$ cat config.mk
export PLATFORM = ihp-sg13g2
export DESIGN_NAME = lsu_stage
export DESIGN_NICKNAME = d
export VERILOG_FILES = /design/src/rtl/lsu_stage_pkg.sv /design/src/rtl/lsu_stage_lane.sv /design/src/rtl/lsu_stage.sv
export SDC_FILE = /design/constraint.sdc
export NUM_CORES = 1
export LEC_CHECK = 0
export BUFFER_PORTS_ARGS = -buffer_cell sg13g2_buf_2
export CAP_MARGIN = 40
export CORE_MARGIN = 30
export CORE_UTILIZATION = 37
export DETAILED_ROUTE_END_ITERATION = 10
export SLEW_MARGIN = 20
export SYNTH_ARGS = -nofsm -noshare
export SYNTH_HDL_FRONTEND = slang
export SYNTH_HIERARCHICAL = 1
export SYNTH_SLANG_ARGS = --single-unit
export TNS_END_PERCENT = 10
$ cat constraint.sdc
create_clock -name clk -period 2.35 [get_ports clk]
set_input_delay 0 -clock clk [delete_from_list [all_inputs] [get_ports clk]]
set_output_delay 0 -clock clk [all_outputs]
set_load 0.02 [all_outputs]
$ cat src/rtl/lsu_stage_pkg.sv
// Shared encodings for the load/store unit: access size codes, response
// error codes, FSM states and a size-to-byte-count helper.
package lsu_stage_pkg;

  localparam logic [1:0] SZ_B = 2'd0;
  localparam logic [1:0] SZ_H = 2'd1;
  localparam logic [1:0] SZ_W = 2'd2;
  localparam logic [1:0] SZ_D = 2'd3;

  localparam logic [1:0] ERR_OK      = 2'd0;
  localparam logic [1:0] ERR_ALIGN   = 2'd1;
  localparam logic [1:0] ERR_SIZE    = 2'd2;
  localparam logic [1:0] ERR_TIMEOUT = 2'd3;

  typedef enum logic [1:0] {
    ST_IDLE   = 2'd0,
    ST_ACCESS = 2'd1,
    ST_RESP   = 2'd2
  } lsu_state_e;

  function automatic logic [3:0] size_bytes(input logic [1:0] size);
    return 4'd1 << size;
  endfunction

endpackage

$ cat src/rtl/lsu_stage_lane.sv
// Big-endian lane steering: places store data into byte lanes with enables,
// and extracts/extends load data from the same lanes.
module lsu_lane import lsu_stage_pkg::*; #(
  parameter  int DATA_W = 32,
  localparam int NB     = DATA_W / 8,
  localparam int OFF_W  = $clog2(NB)
) (
  input  logic [OFF_W-1:0]  i_off,
  input  logic [1:0]        i_size,
  input  logic              i_signed,
  input  logic [DATA_W-1:0] i_wdata,
  input  logic [DATA_W-1:0] i_rdata,
  output logic [DATA_W-1:0] o_wdata,
  output logic [NB-1:0]     o_be,
  output logic [DATA_W-1:0] o_rdata
);

  logic [3:0] w_nb;
  logic       w_fits;
  logic       w_top;

  assign w_nb   = size_bytes(i_size);
  assign w_fits = (int'(w_nb) <= NB);
  // Offset 0 is the most-significant byte, so the field's MSB is lane i_off's top bit.
  assign w_top  = i_rdata[8*(NB-1-int'(i_off)) + 7];

  // Store: low-order field bytes go MSB-first into offsets off..off+nb-1.
  always_comb begin
    o_wdata = '0;
    o_be    = '0;
    for (int i = 0; i < NB; i++) begin
      if (w_fits && (i >= int'(i_off)) && (i < int'(i_off) + int'(w_nb))) begin
        o_be[i] = 1'b1;
        o_wdata[8*(NB-1-i) +: 8] = i_wdata[8*(int'(w_nb)-1-(i-int'(i_off))) +: 8];
      end else begin
        o_be[i] = 1'b0;
      end
    end
  end

  // Load: gather the same lanes right-justified; the wrap mask only matters
  // for misaligned combinations that never reach a response.
  always_comb begin
    o_rdata = '0;
    for (int j = 0; j < NB; j++) begin
      if (w_fits && (j < int'(w_nb))) begin
        o_rdata[8*j +: 8] =
          i_rdata[8*((NB - int'(i_off) - int'(w_nb) + j) & (NB - 1)) +: 8];
      end else if (w_fits) begin
        o_rdata[8*j +: 8] = {8{i_signed & w_top}};
      end else begin
        o_rdata[8*j +: 8] = 8'h00;
      end
    end
  end

endmodule

$ cat src/rtl/lsu_stage.sv
// Memory-stage load/store unit: sized, aligned, big-endian accesses over a
// variable-latency req/ack handshake with a watchdog; stalls while busy.
module lsu_stage import lsu_stage_pkg::*; #(
  parameter  int DATA_W   = 32,
  parameter  int ADDR_W   = 32,
  parameter  int MAX_WAIT = 255,
  localparam int NB       = DATA_W / 8,
  localparam int OFF_W    = $clog2(NB)
) (
  input  logic              clk,
  input  logic              rst,
  input  logic              req_valid,
  output logic              req_ready,
  input  logic              req_write,
  input  logic [1:0]        req_size,
  input  logic              req_signed,
  input  logic [ADDR_W-1:0] req_addr,
  input  logic [DATA_W-1:0] req_wdata,
  output logic              rsp_valid,
  output logic [DATA_W-1:0] rsp_rdata,
  output logic [1:0]        rsp_err,
  output logic              stall,
  output logic              mem_req,
  output logic              mem_we,
  output logic [ADDR_W-1:0] mem_addr,
  output logic [NB-1:0]     mem_be,
  output logic [DATA_W-1:0] mem_wdata,
  input  logic              mem_ack,
  input  logic [DATA_W-1:0] mem_rdata
);

  localparam int         CNT_W  = $clog2(MAX_WAIT + 1);
  localparam logic [2:0] MAX_SZ = 3'(OFF_W);

  lsu_state_e r_state;
  lsu_state_e w_next;

  logic [CNT_W-1:0]  r_cnt;
  logic [OFF_W-1:0]  r_off;
  logic [1:0]        r_size;
  logic              r_signed;
  logic              r_write;
  logic              r_rsp_valid;
  logic [DATA_W-1:0] r_rsp_rdata;
  logic [1:0]        r_rsp_err;
  logic              r_mem_req;
  logic              r_mem_we;
  logic [ADDR_W-1:0] r_mem_addr;
  logic [NB-1:0]     r_mem_be;
  logic [DATA_W-1:0] r_mem_wdata;

  logic              w_size_bad;
  logic [2:0]        w_amask;
  logic              w_misalign;
  logic [1:0]        w_req_err;
  logic              w_timeout;
  logic [OFF_W-1:0]  w_lane_off;
  logic [1:0]        w_lane_size;
  logic              w_lane_signed;
  logic [DATA_W-1:0] w_lane_wdata;
  logic [NB-1:0]     w_lane_be;
  logic [DATA_W-1:0] w_lane_rdata;

  assign w_size_bad = ({1'b0, req_size} > MAX_SZ);
  assign w_amask    = 3'(size_bytes(req_size) - 4'd1);
  assign w_misalign = |(req_addr[2:0] & w_amask);
  assign w_req_err  = w_size_bad ? ERR_SIZE : (w_misalign ? ERR_ALIGN : ERR_OK);
  assign w_timeout  = (r_cnt == CNT_W'(MAX_WAIT));

  // The lane block sees the live request while idle and the latched one afterwards.
  assign w_lane_off    = (r_state == ST_IDLE) ? req_addr[OFF_W-1:0] : r_off;
  assign w_lane_size   = (r_state == ST_IDLE) ? req_size : r_size;
  assign w_lane_signed = (r_state == ST_IDLE) ? req_signed : r_signed;

  lsu_lane #(.DATA_W(DATA_W)) u_lane (
    .i_off    (w_lane_off),
    .i_size   (w_lane_size),
    .i_signed (w_lane_signed),
    .i_wdata  (req_wdata),
    .i_rdata  (mem_rdata),
    .o_wdata  (w_lane_wdata),
    .o_be     (w_lane_be),
    .o_rdata  (w_lane_rdata)
  );

  // State register.
  always_ff @(posedge clk or negedge rst) begin
    if (!rst) begin
      r_state <= ST_IDLE;
    end else begin
      r_state <= w_next;
    end
  end

  // Next-state decode.
  always_comb begin
    w_next = r_state;
    case (r_state)
      ST_IDLE: begin
        if (req_valid) begin
          w_next = (w_req_err != ERR_OK) ? ST_RESP : ST_ACCESS;
        end else begin
          w_next = ST_IDLE;
        end
      end
      ST_ACCESS: begin
        if (mem_ack || w_timeout) begin
          w_next = ST_RESP;
        end else begin
          w_next = ST_ACCESS;
        end
      end
      ST_RESP: w_next = ST_IDLE;
      default: w_next = ST_IDLE;
    endcase
  end

  // Handshake outputs decoded straight from the state.
  always_comb begin
    req_ready = 1'b0;
    stall     = 1'b0;
    case (r_state)
      ST_IDLE:   req_ready = 1'b1;
      ST_ACCESS: stall     = 1'b1;
      ST_RESP:   req_ready = 1'b0;
      default:   req_ready = 1'b0;
    endcase
  end

  // Request latching, memory drive, watchdog and response registers.
  always_ff @(posedge clk or negedge rst) begin
    if (!rst) begin
      r_cnt       <= '0;
      r_off       <= '0;
      r_size      <= 2'd0;
      r_signed    <= 1'b0;
      r_write     <= 1'b0;
      r_rsp_valid <= 1'b0;
      r_rsp_rdata <= '0;
      r_rsp_err   <= ERR_OK;
      r_mem_req   <= 1'b0;
      r_mem_we    <= 1'b0;
      r_mem_addr  <= '0;
      r_mem_be    <= '0;
      r_mem_wdata <= '0;
    end else begin
      case (r_state)
        ST_IDLE: begin
          r_rsp_valid <= 1'b0;
          if (req_valid) begin
            r_off    <= req_addr[OFF_W-1:0];
            r_size   <= req_size;
            r_signed <= req_signed;
            r_write  <= req_write;
            r_cnt    <= '0;
            if (w_req_err != ERR_OK) begin
              r_rsp_valid <= 1'b1;
              r_rsp_err   <= w_req_err;
              r_rsp_rdata <= '0;
            end else begin
              r_mem_req   <= 1'b1;
              r_mem_we    <= req_write;
              r_mem_addr  <= {req_addr[ADDR_W-1:OFF_W], {OFF_W{1'b0}}};
              r_mem_be    <= w_lane_be;
              r_mem_wdata <= req_write ? w_lane_wdata : '0;
            end
          end
        end
        ST_ACCESS: begin
          if (mem_ack) begin
            r_mem_req   <= 1'b0;
            r_rsp_valid <= 1'b1;
            r_rsp_err   <= ERR_OK;
            r_rsp_rdata <= r_write ? '0 : w_lane_rdata;
          end else if (w_timeout) begin
            r_mem_req   <= 1'b0;
            r_rsp_valid <= 1'b1;
            r_rsp_err   <= ERR_TIMEOUT;
            r_rsp_rdata <= '0;
          end else begin
            r_cnt <= r_cnt + CNT_W'(1);
          end
        end
        ST_RESP: r_rsp_valid <= 1'b0;
        default: r_rsp_valid <= 1'b0;
      endcase
    end
  end

  assign rsp_valid = r_rsp_valid;
  assign rsp_rdata = r_rsp_rdata;
  assign rsp_err   = r_rsp_err;
  assign mem_req   = r_mem_req;
  assign mem_we    = r_mem_we;
  assign mem_addr  = r_mem_addr;
  assign mem_be    = r_mem_be;
  assign mem_wdata = r_mem_wdata;

endmodule
# Word level (Yosys, flattened, before mapping)
# Index checks and enable logic that the tools add are counted.
# Widths: inputs -> output; s select.
[classes]
addsub = 18
order_cmp = 14
n_eq_ne = 8
n_shift = 10
mux = 53
n_bitwise = 3
n_reduce_logical = 21
[ops]
columns = ["op", "n"]
rows = [
  ["$mux 32", 6],
  ["$shiftx 32x32->8", 4],
  ["$shiftx 32x6->8", 4],
  ["$mux 8", 12],
  ["$lt 3x32->1 const A", 2],
  ["$pmux 32 s2", 1],
  ["$lt 1x32->1 const A", 1],
  ["$lt 2x32->1 const A", 1],
  ["$lt 32x7->1 const B", 1],
  ["$sub 5x3->6", 4],
  ["$mux 2", 10],
  ["$mux 1", 18],
  ["$pmux 8 s2", 1],
  ["$reduce_and 4->1", 3],
  ["$logic_and 1x1->1", 11],
  ["$add 8x1->8 const B", 1],
  ["$eq 8x8->1 const B", 1],
  ["$lt 1x4->1 const A", 2],
  ["$lt 2x4->1 const A", 2],
  ["$ne 2x2->1 const B", 4],
  ["$pmux 2 s2", 2],
  ["$add 6x4->7 const B", 1],
  ["$sub 1x2->3 const A", 2],
  ["$sub 2x2->3 const A", 2],
  ["other kinds (27)", 31],
]
[totals]
regBits = 119
in_bits = 104
output_inout_bits = 107
wordCells = 141

# Depth between registers and ports, before layout
# Gate-level depths: netlist of the first run.
[depth]
word_depth = 13
ltp_mapped = 13
depth_no_buf = 8

# Modules after synthesis
# The synthesis of the first run kept the hierarchy.
[by_module_without_submodules]
columns = ["mod", "n_inst", "cells_per_inst", "area_each_um2", "seq_area_each_um2"]
rows = [
  ["lsu_stage", 1, 418, 9340.5, 5829.7],
  ["lsu_lane", 1, 436, 5195.2, 0.0],
]

# Worst setup path before layout of the first run
# Ideal clock, no wire load.
[synth_timing]
path_kind = "reg2reg"
from = "reg r_state[0]"
to = "reg r_mem_wdata[0], in the netlist mem_wdata[0]"
setup_ns = 0.122
arrival_ns = 1.494
required_ns = 2.228
path_slack_ns = 0.734
stages_incl_launch_ff = 14
path_buffers = 5
period_less_slack_ns = 1.616
path_cell_list = "dfrbpq_1 nor2_2 buf_8 mux2_2 buf_8 or3_1 buf_4 and2_1 buf_4 buf_8 a221oi_1 nor3_2 and2_1 mux2_1"
[synth_between]
word_cells_on_any_way = 15
cone_classes = "add/sub (4); order compare (2); shift (2); mux (4); reduce/logical (3)"
[synth_rtl]
columns = ["element", "line", "source"]
rows = [
  ["start, declared", "lsu_stage.sv:35", "lsu_state_e r_state;"],
  ["start signal, assigned", "lsu_stage.sv:91", "r_state <= w_next;"],
  ["$logic_not 2->1 (*)", "lsu_stage.sv:71", "assign w_lane_off = (r_state == ST_IDLE) ? req_addr[OFF_W-1:0] : r_off;"],
  ["$mux 2 (*)", "lsu_stage.sv:71", ""],
  ["net w_lane_off[0]", "lsu_stage.sv:57", "logic [OFF_W-1:0] w_lane_off;"],
  ["$sub 2x2->3 / $add 2x4->5 (equally long branches)", "lsu_stage_lane.sv:34, lsu_stage_lane.sv:32", ""],
  ["$sub 5x3->6 / $lt 3x32->1 (equally long branches)", "lsu_stage_lane.sv:34, lsu_stage_lane.sv:32", ""],
  ["$shiftx 32x32->8 / $logic_and 1x1->1 (equally long branches)", "lsu_stage_lane.sv:34, lsu_stage_lane.sv:32", ""],
  ["$mux 8 (*)", "lsu_stage_lane.sv:32", "if (w_fits && (i >= int'(i_off)) && (i < int'(i_off) + int'(w_nb))) begin"],
  ["net w_lane_wdata[0]", "lsu_stage.sv:60", "logic [DATA_W-1:0] w_lane_wdata;"],
  ["$mux 32 (*)", "lsu_stage.sv:165", "r_mem_wdata <= req_write ? w_lane_wdata : '0;"],
  ["end signal, assigned", "lsu_stage.sv:165", ""],
  ["end, declared", "lsu_stage.sv:50", "logic [DATA_W-1:0] r_mem_wdata;"],
]
# The timed path passes the listed nets; every way through them passes the cells marked *.
# A chain may end at the register's enable or synchronous reset.

# Worst setup path after layout of the first run
[layout_timing]
from = "reg r_state[0]"
to = "reg r_rsp_rdata[3], in the netlist rsp_rdata[3]"
[layout_between]
word_cells_on_any_way = 28
cone_classes = "add/sub (4); order compare (2); eq/ne (4); shift (2); mux (11); bitwise (1); reduce/logical (4)"
[layout_rtl]
columns = ["element", "line", "source"]
rows = [
  ["$logic_not 2->1 (*)", "lsu_stage.sv:72", "assign w_lane_size = (r_state == ST_IDLE) ? req_size : r_size;"],
  ["$mux 2 (*)", "lsu_stage.sv:72", ""],
  ["net w_lane_size[1]", "lsu_stage.sv:58", "logic [1:0] w_lane_size;"],
  ["$shl 1x2->4 (*)", "lsu_stage_pkg.sv:22", "return 4'd1 << size;"],
  ["$sub 2x2->2, or another cell as far along", "lsu_stage_lane.sv:48", "i_rdata[8*((NB - int'(i_off) - int'(w_nb) + j) & (NB - 1)) +: 8];"],
  ["$shiftx 32x6->8, or another cell as far along", "lsu_stage_lane.sv:48", ""],
  ["$mux 8 (*)", "lsu_stage_lane.sv:46", "if (w_fits && (j < int'(w_nb))) begin"],
  ["net w_lane_rdata[3]", "lsu_stage.sv:62", "logic [DATA_W-1:0] w_lane_rdata;"],
  ["$mux 32 (*)", "lsu_stage.sv:174", "r_rsp_rdata <= r_write ? '0 : w_lane_rdata;"],
  ["$mux 32 (*)", "lsu_stage.sv:170", "if (mem_ack) begin"],
  ["$pmux 32 s2 (*)", "lsu_stage.sv:147", "case (r_state)"],
  ["end signal, assigned", "lsu_stage.sv:174", ""],
  ["end, declared", "lsu_stage.sv:44", "logic [DATA_W-1:0] r_rsp_rdata;"],
]
# The timed path passes the listed nets; every way through them passes the cells marked *. The select of a mux whose other input is x is not followed.

==> results by group, run 1 <==
Worst setup path
  – Critical path's largest stage delay: 0.44 ns
  – Worst path cell trace: nor2_2 > mux2_2 > buf_1 > nand3b_1 > and3_1 > buf_2 > nor4_2 > a221oi_1 > dlygate4sd3_1 > nand2_1 > o21ai_1
  – Reg2reg start: r_state[0]
  – Setup CP Type: flip-flop to flip-flop
  – Cell family with most CP delay: simple AND/OR/NAND/NOR gates
  – Worst Reg-to-Reg Cells: 11
  – Worst Path Buf+Inv: 3
  – Worst Path Required: 2.60 ns
  – Flop2flop setup slack: 0.10 ns
  – Slowest CP cell: dlygate4sd3_1
  – Startpoint class of the critical path: flip-flop
  – CP Data Arrival Time: 2.50 ns
  – R2r endpoint: rsp_rdata[3]
  – Worst setup EP type: flip-flop
  – Crit-path max FO: 8

Timing
  – Final min period: 2.25 ns
  – Final slew viol count: 0
  – Fin worst setup slack: 0.101 ns
  – Final hold vios: 0
  – Max-fanout violation count: 1
  – Clock skew: 0.0239 ns
  – FMAX: 445 MHz
  – Final worst path period share: 95.7%
  – Slew @ Worst Pin: 0.457 ns
  – Unrepaired setup endpoints after global routing: false
  – Final TNS setup: 0 ns
  – Relative slew slack: 81.8%
  – Final setup fails: 0

Yosys
  – Synth Instances: 854
  – Synth area leader: dfrbpq_1
  – FF+latch count, synth: 119
  – Syn avg cell area: 17.0 um^2
  – Netlist Area Pre-Place: 14500 um^2
  – Post-synthesis compound-gate area fraction: 13.1%
  – Simple-gate portion of the synthesized area: 18.7%
  – Synth top area cells: dfrbpq_1 40%, mux2_1 12%, buf_8 4.5%
  – Synth Warn #: 4
  – Seq/Total Area, Yosys: 40.1%
  – Predominant post-synthesis flop cell: dfrbpq_1
  – Mux cell area share after synthesis: 15.8%
  – Post-synthesis xor/xnor area fraction: 0.0999%
  – Top cell type's share of synthesized area: 40.1%
  – Largest family of logic cells by synthesized area: simple AND/OR/NAND/NOR gates
  – Distinct cells, synth: 40

GRT
  – Metal3 Use GR: 12.7%
  – Total gr overflow: 0
  – First-pass GRT wire length: 58000 um
  – Metal4 Track Usage GR: 0.404%
  – Metal2 Resource Use GR: 18.3%
  – Overall Global Routing Usage: 7.72%
  – Antenna violations before repair: 0
  – Vias in the first global route: 8123
  – GR peak layer: Metal2
  – Largest net degree at the start of global routing: 17

Clock tree
  – Clock latency on the worst-skew pair: 0.38 ns
  – Sinks on Clock Net: 119
  – Root Driver: buf_8
  – Deepest clock path buffer count: 3
  – CTS tree: done
  – H-tree levels: 5
  – Register clock-pin slew on the reported worst setup and hold paths: 0.02 ns
  – Setup Buffers After CTS: 0
  – TritonCTS buffer count: 49

Die
  – DIE WIDTH: 258 um
  – Number of tap instances: 0
  – Initial Utilization: 37.4%
  – Num ports: 211
  – Die area: 66700 um^2
  – CORE AREA: 38900 um^2
  – Row count: 52
  – Die height: 258 um

Worst hold path
  – HP Class: primary input to flip-flop
  – Hold_sp: mem_rdata[0]
  – Hold depth: 6
  – Hold EP: rsp_rdata[8]

Layout
  – Final Cell Area: 18500 um^2
  – Area delta synth->final: 27.5%
  – Nets@finish: 1310
  – Share of cells above drive strength 1: 26.8%
  – Fillcell total: 2278
  – Antenna Cells: 0

Routing
  – Detail Route Antenna Nets: 0
  – Final WL: 39900 um
  – Vias/cell: 6.32
  – DR WL/cell: 32.9 um
  – Vias: 7664
  – Drt first pass iters: 5
  – Iter 0 DRT Violations: 573
  – Residual DRC: 0

Placed design
  – Post-place setup slack: 0.347 ns
  – Placed cell area: 16100 um^2
  – GP Congestion: 0.563
  – Count of input and output buffers: 208
  – Dpl hpwl: 31200 um

Pwr
  – Psw: 0.00357 W
  – Switching part of the total: 31.2%
  – Leak: 1410 nW
  – P_int: 0.00788 W
  – VDD IR max: 8.40 mV
  – P per Cell Area: 618 nW/um^2
  – Clock network power share: 24.8%
  – Reg power frac: 35.2%
  – Combinational share of power: 40.0%

Outcome
  – Status: finished, violations left
  – Failing checks: fanout limit

Run
  – Max_cap viols: 0
==> stage by stage <==
stage / hold WS (ns) / utilization, % / cells / power (W)
after floorplan: 0.0716 / - / 855 / 0.00740
after global placement: 0.193 / 41.3 / 1099 / 0.00836
after detailed placement: 0.193 / 41.3 / 1099 / 0.00841
after CTS: 0.00982 / 47.6 / 1212 / 0.0115
after global routing: 0.00517 / 47.7 / 1213 / 0.0121
final: 0.0360 / 47.7 / 1213 / 0.0115
==> worst register-to-register path, stage delays in order (launching register included) <==
cell and delay (ns):
dfrbpq_1 0.21, nor2_2 0.17, mux2_2 0.24, buf_1 0.15, nand3b_1 0.23, and3_1 0.21
buf_2 0.18, nor4_2 0.17, a221oi_1 0.06, dlygate4sd3_1 0.44, nand2_1 0.04, o21ai_1 0.04
==> synth_stat cells, types with 4 or more instances <==
master    number
mux2_1       100
nor2_1        16
a21o_1        11
or3_1          4
buf_8         28
nor2b_1        4
buf_4         21
and2_1        37
mux2_2        20
a22oi_1       34
inv_1         79
dfrbpq_1     119
a221oi_1      34
nor4_1        50
nor3_1        31
nor4_2         8
buf_1         16
nand2_1       58
buf_2         15
o21ai_1       47
and3_1        36
a21oi_1       47
nand2_2        4
==> cell families (layout without fill, tap and decap cells) <==
logic type,count (synthesis),count (layout)
DFF,119,119
muxes,122,122
other,1,2
AOI/OAI and AO/OA,176,176
xor gates and xnor gates,1,1
buffers and inverters,165,523
and+or+nand+nor,270,270
==> what timing repair did <==
action	in CTS	in global routing
hold endpoints to repair	61	1
setup endpoints to repair	0	7
hold buffers	55	1
gates resized for setup	0	5
==> final cells by class <==
cell class	count	area (um^2)	share of cell area [%]
Clock inverter	9	49.0	0.264
Clock buffer	49	1500	8.12
Inverter	83	463	2.50
Multi-Input combinational cell	569	6930	37.4
Sequential cell	119	5830	31.5
Tie cell	2	14.5	0.0783
Timing Repair Buffer	382	3740	20.2
==> metal layers <==
layer	vias up	wire (um)
Metal1	3869	-
Metal2	3591	19600
Metal3	200	18700
Metal4	4	1460
Metal5	-	21
==> sequential cells by signal, indices dropped and copies added (netlist names) <==
| register | cells |
|---|---|
| rsp_valid | 1 |
| r_write | 1 |
| r_cnt | 8 |
| rsp_err | 2 |
| r_state | 2 |
| rsp_rdata | 32 |
| r_signed | 1 |
| mem_wdata | 32 |
| mem_we | 1 |
| r_size | 2 |
| mem_addr | 30 |
| mem_be | 4 |
| r_off | 2 |
| mem_req | 1 |
==> how the worst max path moves through the flow <==
| stage | from | end | slack (ns) | cells after the start |
|---|---|---|---|---|
| 6_report | r_state[0] | rsp_rdata[3] | 0.10 | 11 |
| 5_1_grt | r_state[0] | rsp_rdata[5] | 0.01 | 11 |
| 4_1_cts | r_state[0] | rsp_rdata[4] | 0.03 | 12 |
| 3_5_place_dp | r_state[0] | mem_wdata[1] | 0.35 | 10 |
| 3_3_place_gp | r_state[0] | mem_wdata[10] | 0.39 | 10 |
| 2_1_floorplan | r_state[0] | mem_wdata[0] | 0.73 | 13 |
==> power groups by stage <==
stage / logic (W) / registers [W] / clock network [W]
final: 0.00459 / 0.00404 / 0.00284
after global routing: 0.00499 / 0.00410 / 0.00299
after CTS: 0.00457 / 0.00403 / 0.00287
after detailed placement: 0.00437 / 0.00405 / 0
after global placement: 0.00433 / 0.00403 / 0
after floorplan: 0.00301 / 0.00439 / 0
==> cells in the final DEF, fill, tap and decap left out, types with 2 or more instances in the layout <==
cell type and n:
a21o_1 11, a21oi_1 47, a21oi_2 3, a221oi_1 34, a22oi_1 34, and2_1 37
and3_1 36, and4_1 2, buf_1 98, buf_16 16, buf_2 224, buf_8 36
dfrbpq_1 119, dlygate4sd3_1 56, inv_1 88, inv_2 3, mux2_1 100, mux2_2 20
mux4_1 2, nand2_1 58, nand2_2 4, nand2b_2 2, nand3_1 3, nand3b_1 3
nand4_1 2, nor2_1 16, nor2_2 3, nor2b_1 4, nor3_1 31, nor3_2 3
nor4_1 50, nor4_2 8, o21ai_1 47, or2_1 2, or3_1 4, tielo 2
Power figures use the tool's default switching activity.
==> inputs of run 2 (changes only) <==
CTS_CLUSTER_DIAMETER = 60   (was default)
RECOVER_POWER = 100   (was default)
==> results by group, run 2 (same netlist as run 1, synthesis figures left out) <==
GRT
  – GR peak layer: Metal2
  – Antenna violations before repair: 0
  – Vias in the first global route: 8123
  – Largest net degree at the start of global routing: 17
  – Overall Global Routing Usage: 7.72%
  – Metal4 Track Usage GR: 0.404%
  – Metal2 Resource Use GR: 18.3%
  – Metal3 Use GR: 12.7%
  – Total gr overflow: 0
  – First-pass GRT wire length: 58000 um

Timing
  – Final min period: 2.26 ns
  – Unrepaired setup endpoints after global routing: false
  – Final worst path period share: 96.0%
  – WHS: 0.0384 ns
  – Slew @ Worst Pin: 0.557 ns
  – Final setup fails: 0
  – Max-fanout violation count: 1
  – Clock skew: 0.0236 ns
  – FMAX: 443 MHz
  – Relative slew slack: 77.8%
  – Final hold vios: 0
  – Final slew viol count: 0
  – Final TNS setup: 0 ns

Placed design
  – Dpl hpwl: 31200 um
  – Post-placement cell count: 1099
  – Count of input and output buffers: 208
  – GP Congestion: 0.563

Clock tree
  – TritonCTS buffer count: 49
  – Clock latency on the worst-skew pair: 0.38 ns
  – CTS tree: done
  – Deepest clock path buffer count: 3
  – H-tree levels: 5
  – Root Driver: buf_8
  – Sinks on Clock Net: 119
  – Register clock-pin slew on the reported worst setup and hold paths: 0.03 ns

Worst setup path
  – Critical Path Sink: rsp_rdata[3]
  – Worst Path Required: 2.60 ns
  – Reg2reg start: r_state[0]
  – Flop2flop setup slack: 0.09 ns
  – R2r endpoint: rsp_rdata[3]
  – Worst Reg-to-Reg Cells: 11
  – Startpoint class of the critical path: flip-flop
  – Setup CP Type: flip-flop to flip-flop
  – Worst setup path startpoint: r_state[0]
  – Worst setup EP type: flip-flop
  – Crit-path max FO: 8
  – CP Data Arrival Time: 2.51 ns

Pwr
  – VDD IR max: 8.74 mV
  – Leak: 1400 nW
  – P per Cell Area: 617 nW/um^2
  – Total chip power: 0.0113 W

Routing
  – Residual DRC: 0
  – DR WL/cell: 32.7 um
  – Iter 0 DRT Violations: 500
  – Drt first pass iters: 5
  – Detail Route Antenna Nets: 0
  – Vias/cell: 6.30
  – Vias: 7640
  – Final WL: 39700 um

Layout
  – Fillcell total: 2341
  – Antenna Cells: 0
  – Sequential cell area: 5830 um^2
  – Area delta synth->final: 25.9%
  – Most frequent cells in the layout: 213 x buf_1, 119 x dfrbpq_1, 109 x buf_2
  – Nets@finish: 1310
  – Share of cells above drive strength 1: 16.7%
  – Multi-input logic area: 6910 um^2
  – Commonest non-fill, non-tap cell in the layout: buf_1
  – Layout Cells excl Fill: 1213

Die
  – CORE AREA: 38900 um^2
  – Number of tap instances: 0
  – Row count: 52
  – Die height: 258 um
  – Initial Utilization: 37.4%
  – Num ports: 211
  – DIE WIDTH: 258 um
  – Die area: 66700 um^2

Outcome
  – Status: finished, violations left
  – Failing checks: fanout limit

Worst hold path
  – HP Class: primary input to flip-flop

Run
  – Max_cap viols: 0
run 2: cell types whose count changed in the layout (fill, tap and decap cells not counted), moves of 2 or more:
cell	change
buf_2	-115
mux2_2	-2
buf_1	+115
mux2_1	+2
run 2: through the flow:
stage / cell area, um^2 / worst slack (ns) / utilization, %
3_5_place_dp: 16100 / 0.347 / 41.3
3_3_place_gp: 16100 / 0.393 / 41.3
5_1_grt: 18300 / 0.00543 / 47.1
6_report: 18300 / 0.0945 / 47.1
4_1_cts: 18500 / 0.0325 / 47.6
2_1_floorplan: 14500 / 0.734 / -
run 2: worst max-delay path: stages, from the launching register on:
cell	delay, ns
dfrbpq_1	0.21
nor2_2	0.17
mux2_1	0.24
buf_1	0.16
nand3b_1	0.23
and3_1	0.21
buf_2	0.18
nor4_2	0.17
a221oi_1	0.07
dlygate4sd3_1	0.44
nand2_1	0.04
o21ai_1	0.04
run 2: worst min path at each step:
| stage | from | endpoint | slack, ns | cells past startpoint |
|---|---|---|---|---|
| finish | mem_rdata[0] | rsp_rdata[8] | 0.04 | 6 |
| global route | mem_rdata[5] | rsp_rdata[13] | 0.005 | 6 |
| CTS | mem_rdata[7] | rsp_rdata[7] | 0.01 | 5 |
| detailed placement | req_addr[31] | mem_addr[31] | 0.19 | 2 |
| global placement | req_addr[22] | mem_addr[22] | 0.19 | 2 |
| floorplan | req_valid | r_cnt[7] | 0.07 | 1 |
run 2: power breakdown:
group          internal, W  total, W  switching [W]
clock              0.00203   0.00284       0.000809
sequential         0.00378   0.00402       0.000240
combinational      0.00192   0.00443        0.00250
run 2: timing repair:
action	in CTS	in global routing
hold buffers	55	1
setup buffers	0	0
endpoints found under the setup margin	0	7
hold endpoints to repair	61	1
gates resized for setup	0	5
run 2: area by class of cell:
class | instances | area share [%]
timing repair buffer | 382 | 19.3
multi-input combinational | 569 | 37.7
clock buffer | 49 | 8.22
inverter | 83 | 2.52
sequential | 119 | 31.9
tie | 2 | 0.0793
clock inverter | 9 | 0.268
run 2: routing by layer:
layer / routed length, um / vias to the layer above
Metal1: - / 3866
Metal2: 19500 / 3561
Metal3: 18600 / 205
Metal4: 1510 / 8
Metal5: 37 / -
==> inputs of run 3 (changes only) <==
REMOVE_ABC_BUFFERS = 1   (was default)
==> results by group, run 3 (same netlist as run 1, synthesis figures left out) <==
Die
  – Row count: 52
  – DIE WIDTH: 258 um
  – Number of tap instances: 0
  – Die area: 66700 um^2
  – Num ports: 211
  – Die height: 258 um
  – Initial Utilization: 37.4%
  – CORE AREA: 38900 um^2

Layout
  – Final Cell Area: 18300 um^2
  – Antenna Cells: 0
  – Final Util: 47.0%
  – Share of cells above drive strength 1: 16.4%
  – Layout Cells excl Fill: 1219
  – Area delta synth->final: 25.7%
  – Sequential cell area: 5830 um^2
  – Nets@finish: 1316
  – Commonest non-fill, non-tap cell in the layout: buf_1
  – Most frequent cells in the layout: 226 x buf_1, 119 x dfrbpq_1, 108 x buf_2
  – Multi-input logic area: 6910 um^2
  – Fillcell total: 2356

Clock tree
  – Root Driver: buf_8
  – H-tree levels: 5
  – Register clock-pin slew on the reported worst setup and hold paths: 0.03 ns
  – CTS tree: done
  – Clock latency on the worst-skew pair: 0.37 ns
  – Sinks on Clock Net: 119
  – TritonCTS buffer count: 49
  – Deepest clock path buffer count: 3

Timing
  – Relative slew slack: 83.2%
  – FMAX: 457 MHz
  – Clock skew: 0.0105 ns
  – Final min period: 2.19 ns
  – Max-fanout violation count: 1
  – Fin worst setup slack: 0.161 ns
  – Final worst path period share: 93.2%
  – Final setup fails: 0
  – Final slew viol count: 0
  – Slew @ Worst Pin: 0.422 ns
  – Unrepaired setup endpoints after global routing: false
  – Final hold vios: 0

Worst setup path
  – Worst setup EP type: flip-flop
  – Worst setup path startpoint: r_state[0]
  – Startpoint class of the critical path: flip-flop
  – Reg2reg start: r_state[0]
  – Worst Path Required: 2.58 ns
  – CP Data Arrival Time: 2.42 ns
  – Setup CP Type: flip-flop to flip-flop
  – Crit-path max FO: 8

Pwr
  – Total chip power: 0.0112 W
  – VDD IR max: 16.6 mV
  – P per Cell Area: 613 nW/um^2
  – Leak: 1400 nW

Routing
  – DR WL/cell: 32.1 um
  – Final WL: 39100 um
  – Iter 0 DRT Violations: 465
  – Drt first pass iters: 5
  – Vias: 7793
  – Vias/cell: 6.39
  – Detail Route Antenna Nets: 0
  – Residual DRC: 0

Placed design
  – GP Congestion: 0.536
  – Post-place setup slack: 0.267 ns
  – Count of input and output buffers: 208
  – Post-placement cell count: 1106
  – Dpl hpwl: 30900 um
  – Placed cell area: 16100 um^2

Worst hold path
  – HP Class: primary input to flip-flop
  – Hold_sp: mem_rdata[3]

GRT
  – Overall Global Routing Usage: 7.63%
  – Antenna violations before repair: 0
  – Largest net degree at the start of global routing: 17
  – Vias in the first global route: 7910
  – First-pass GRT wire length: 57500 um
  – Total gr overflow: 0

Run
  – Max_cap viols: 0

Outcome
  – Failing checks: fanout limit
  – Status: finished, violations left
run 3: timing repair:
| item | in CTS | in global routing |
|---|---|---|
| resized for setup | 0 | 3 |
| setup buffers | 0 | 3 |
| hold buffers | 52 | 0 |
| endpoints found under the hold margin | 57 | 0 |
| setup endpoints to repair | 0 | 2 |
run 3: power breakdown:
| part | switching (W) | internal (W) | total [W] |
|---|---|---|---|
| registers | 0.000244 | 0.00378 | 0.00403 |
| clock network | 0.000833 | 0.00203 | 0.00286 |
| logic | 0.00246 | 0.00185 | 0.00431 |
run 3: metal layers:
metal / track usage (%) / routed length [um] / up-vias
Metal1: - / - / 3876
Metal2: 18.8 / 19600 / 3617
Metal3: 12.3 / 17600 / 298
Metal4: 0.0913 / 1920 / 2
Metal5: 0 / 26 / -
run 3: per-stage QoR:
stage | TNS, ns | hold slack (ns)
2_1_floorplan | -46.63 | 0.0716
5_1_grt | 0 | 0.0117
6_report | 0 | 0.0141
3_5_place_dp | 0 | 0.190
3_3_place_gp | 0 | 0.189
4_1_cts | 0 | 0.00862
run 3: path summary, 6_finish.rpt:
kind | to | cells past startpoint | slack [ns]
hold reg to reg | rsp_rdata[29] | 2 | 0.29
min in group asynchronous | r_signed | 2 | 0.19
setup / recovery | rsp_rdata[7] | 12 | 0.16
hold / removal | rsp_rdata[3] | 5 | 0.01
setup reg to reg | rsp_rdata[7] | 12 | 0.16
max in group asynchronous | mem_wdata[14] | 4 | 1.54
run 3: layout make-up:
class                   instances  area share [%]
clock inverters                 9           0.268
flip-flops and latches        119            31.9
multi-input cells             569            37.8
tie cells                       2          0.0794
repair buffers                388            19.2
inverters                      83            2.51
clock buffers                  49            8.23
run 3: critical path, cell delays in order, from the launching register on:
cell	delay, ns
dfrbpq_1	0.21
nor2_2	0.17
mux2_2	0.17
buf_1	0.17
buf_1	0.18
nor2b_1	0.19
or2_1	0.12
o21ai_1	0.09
buf_8	0.10
a221oi_1	0.14
dlygate4sd3_1	0.41
nand2_1	0.05
o21ai_1	0.05
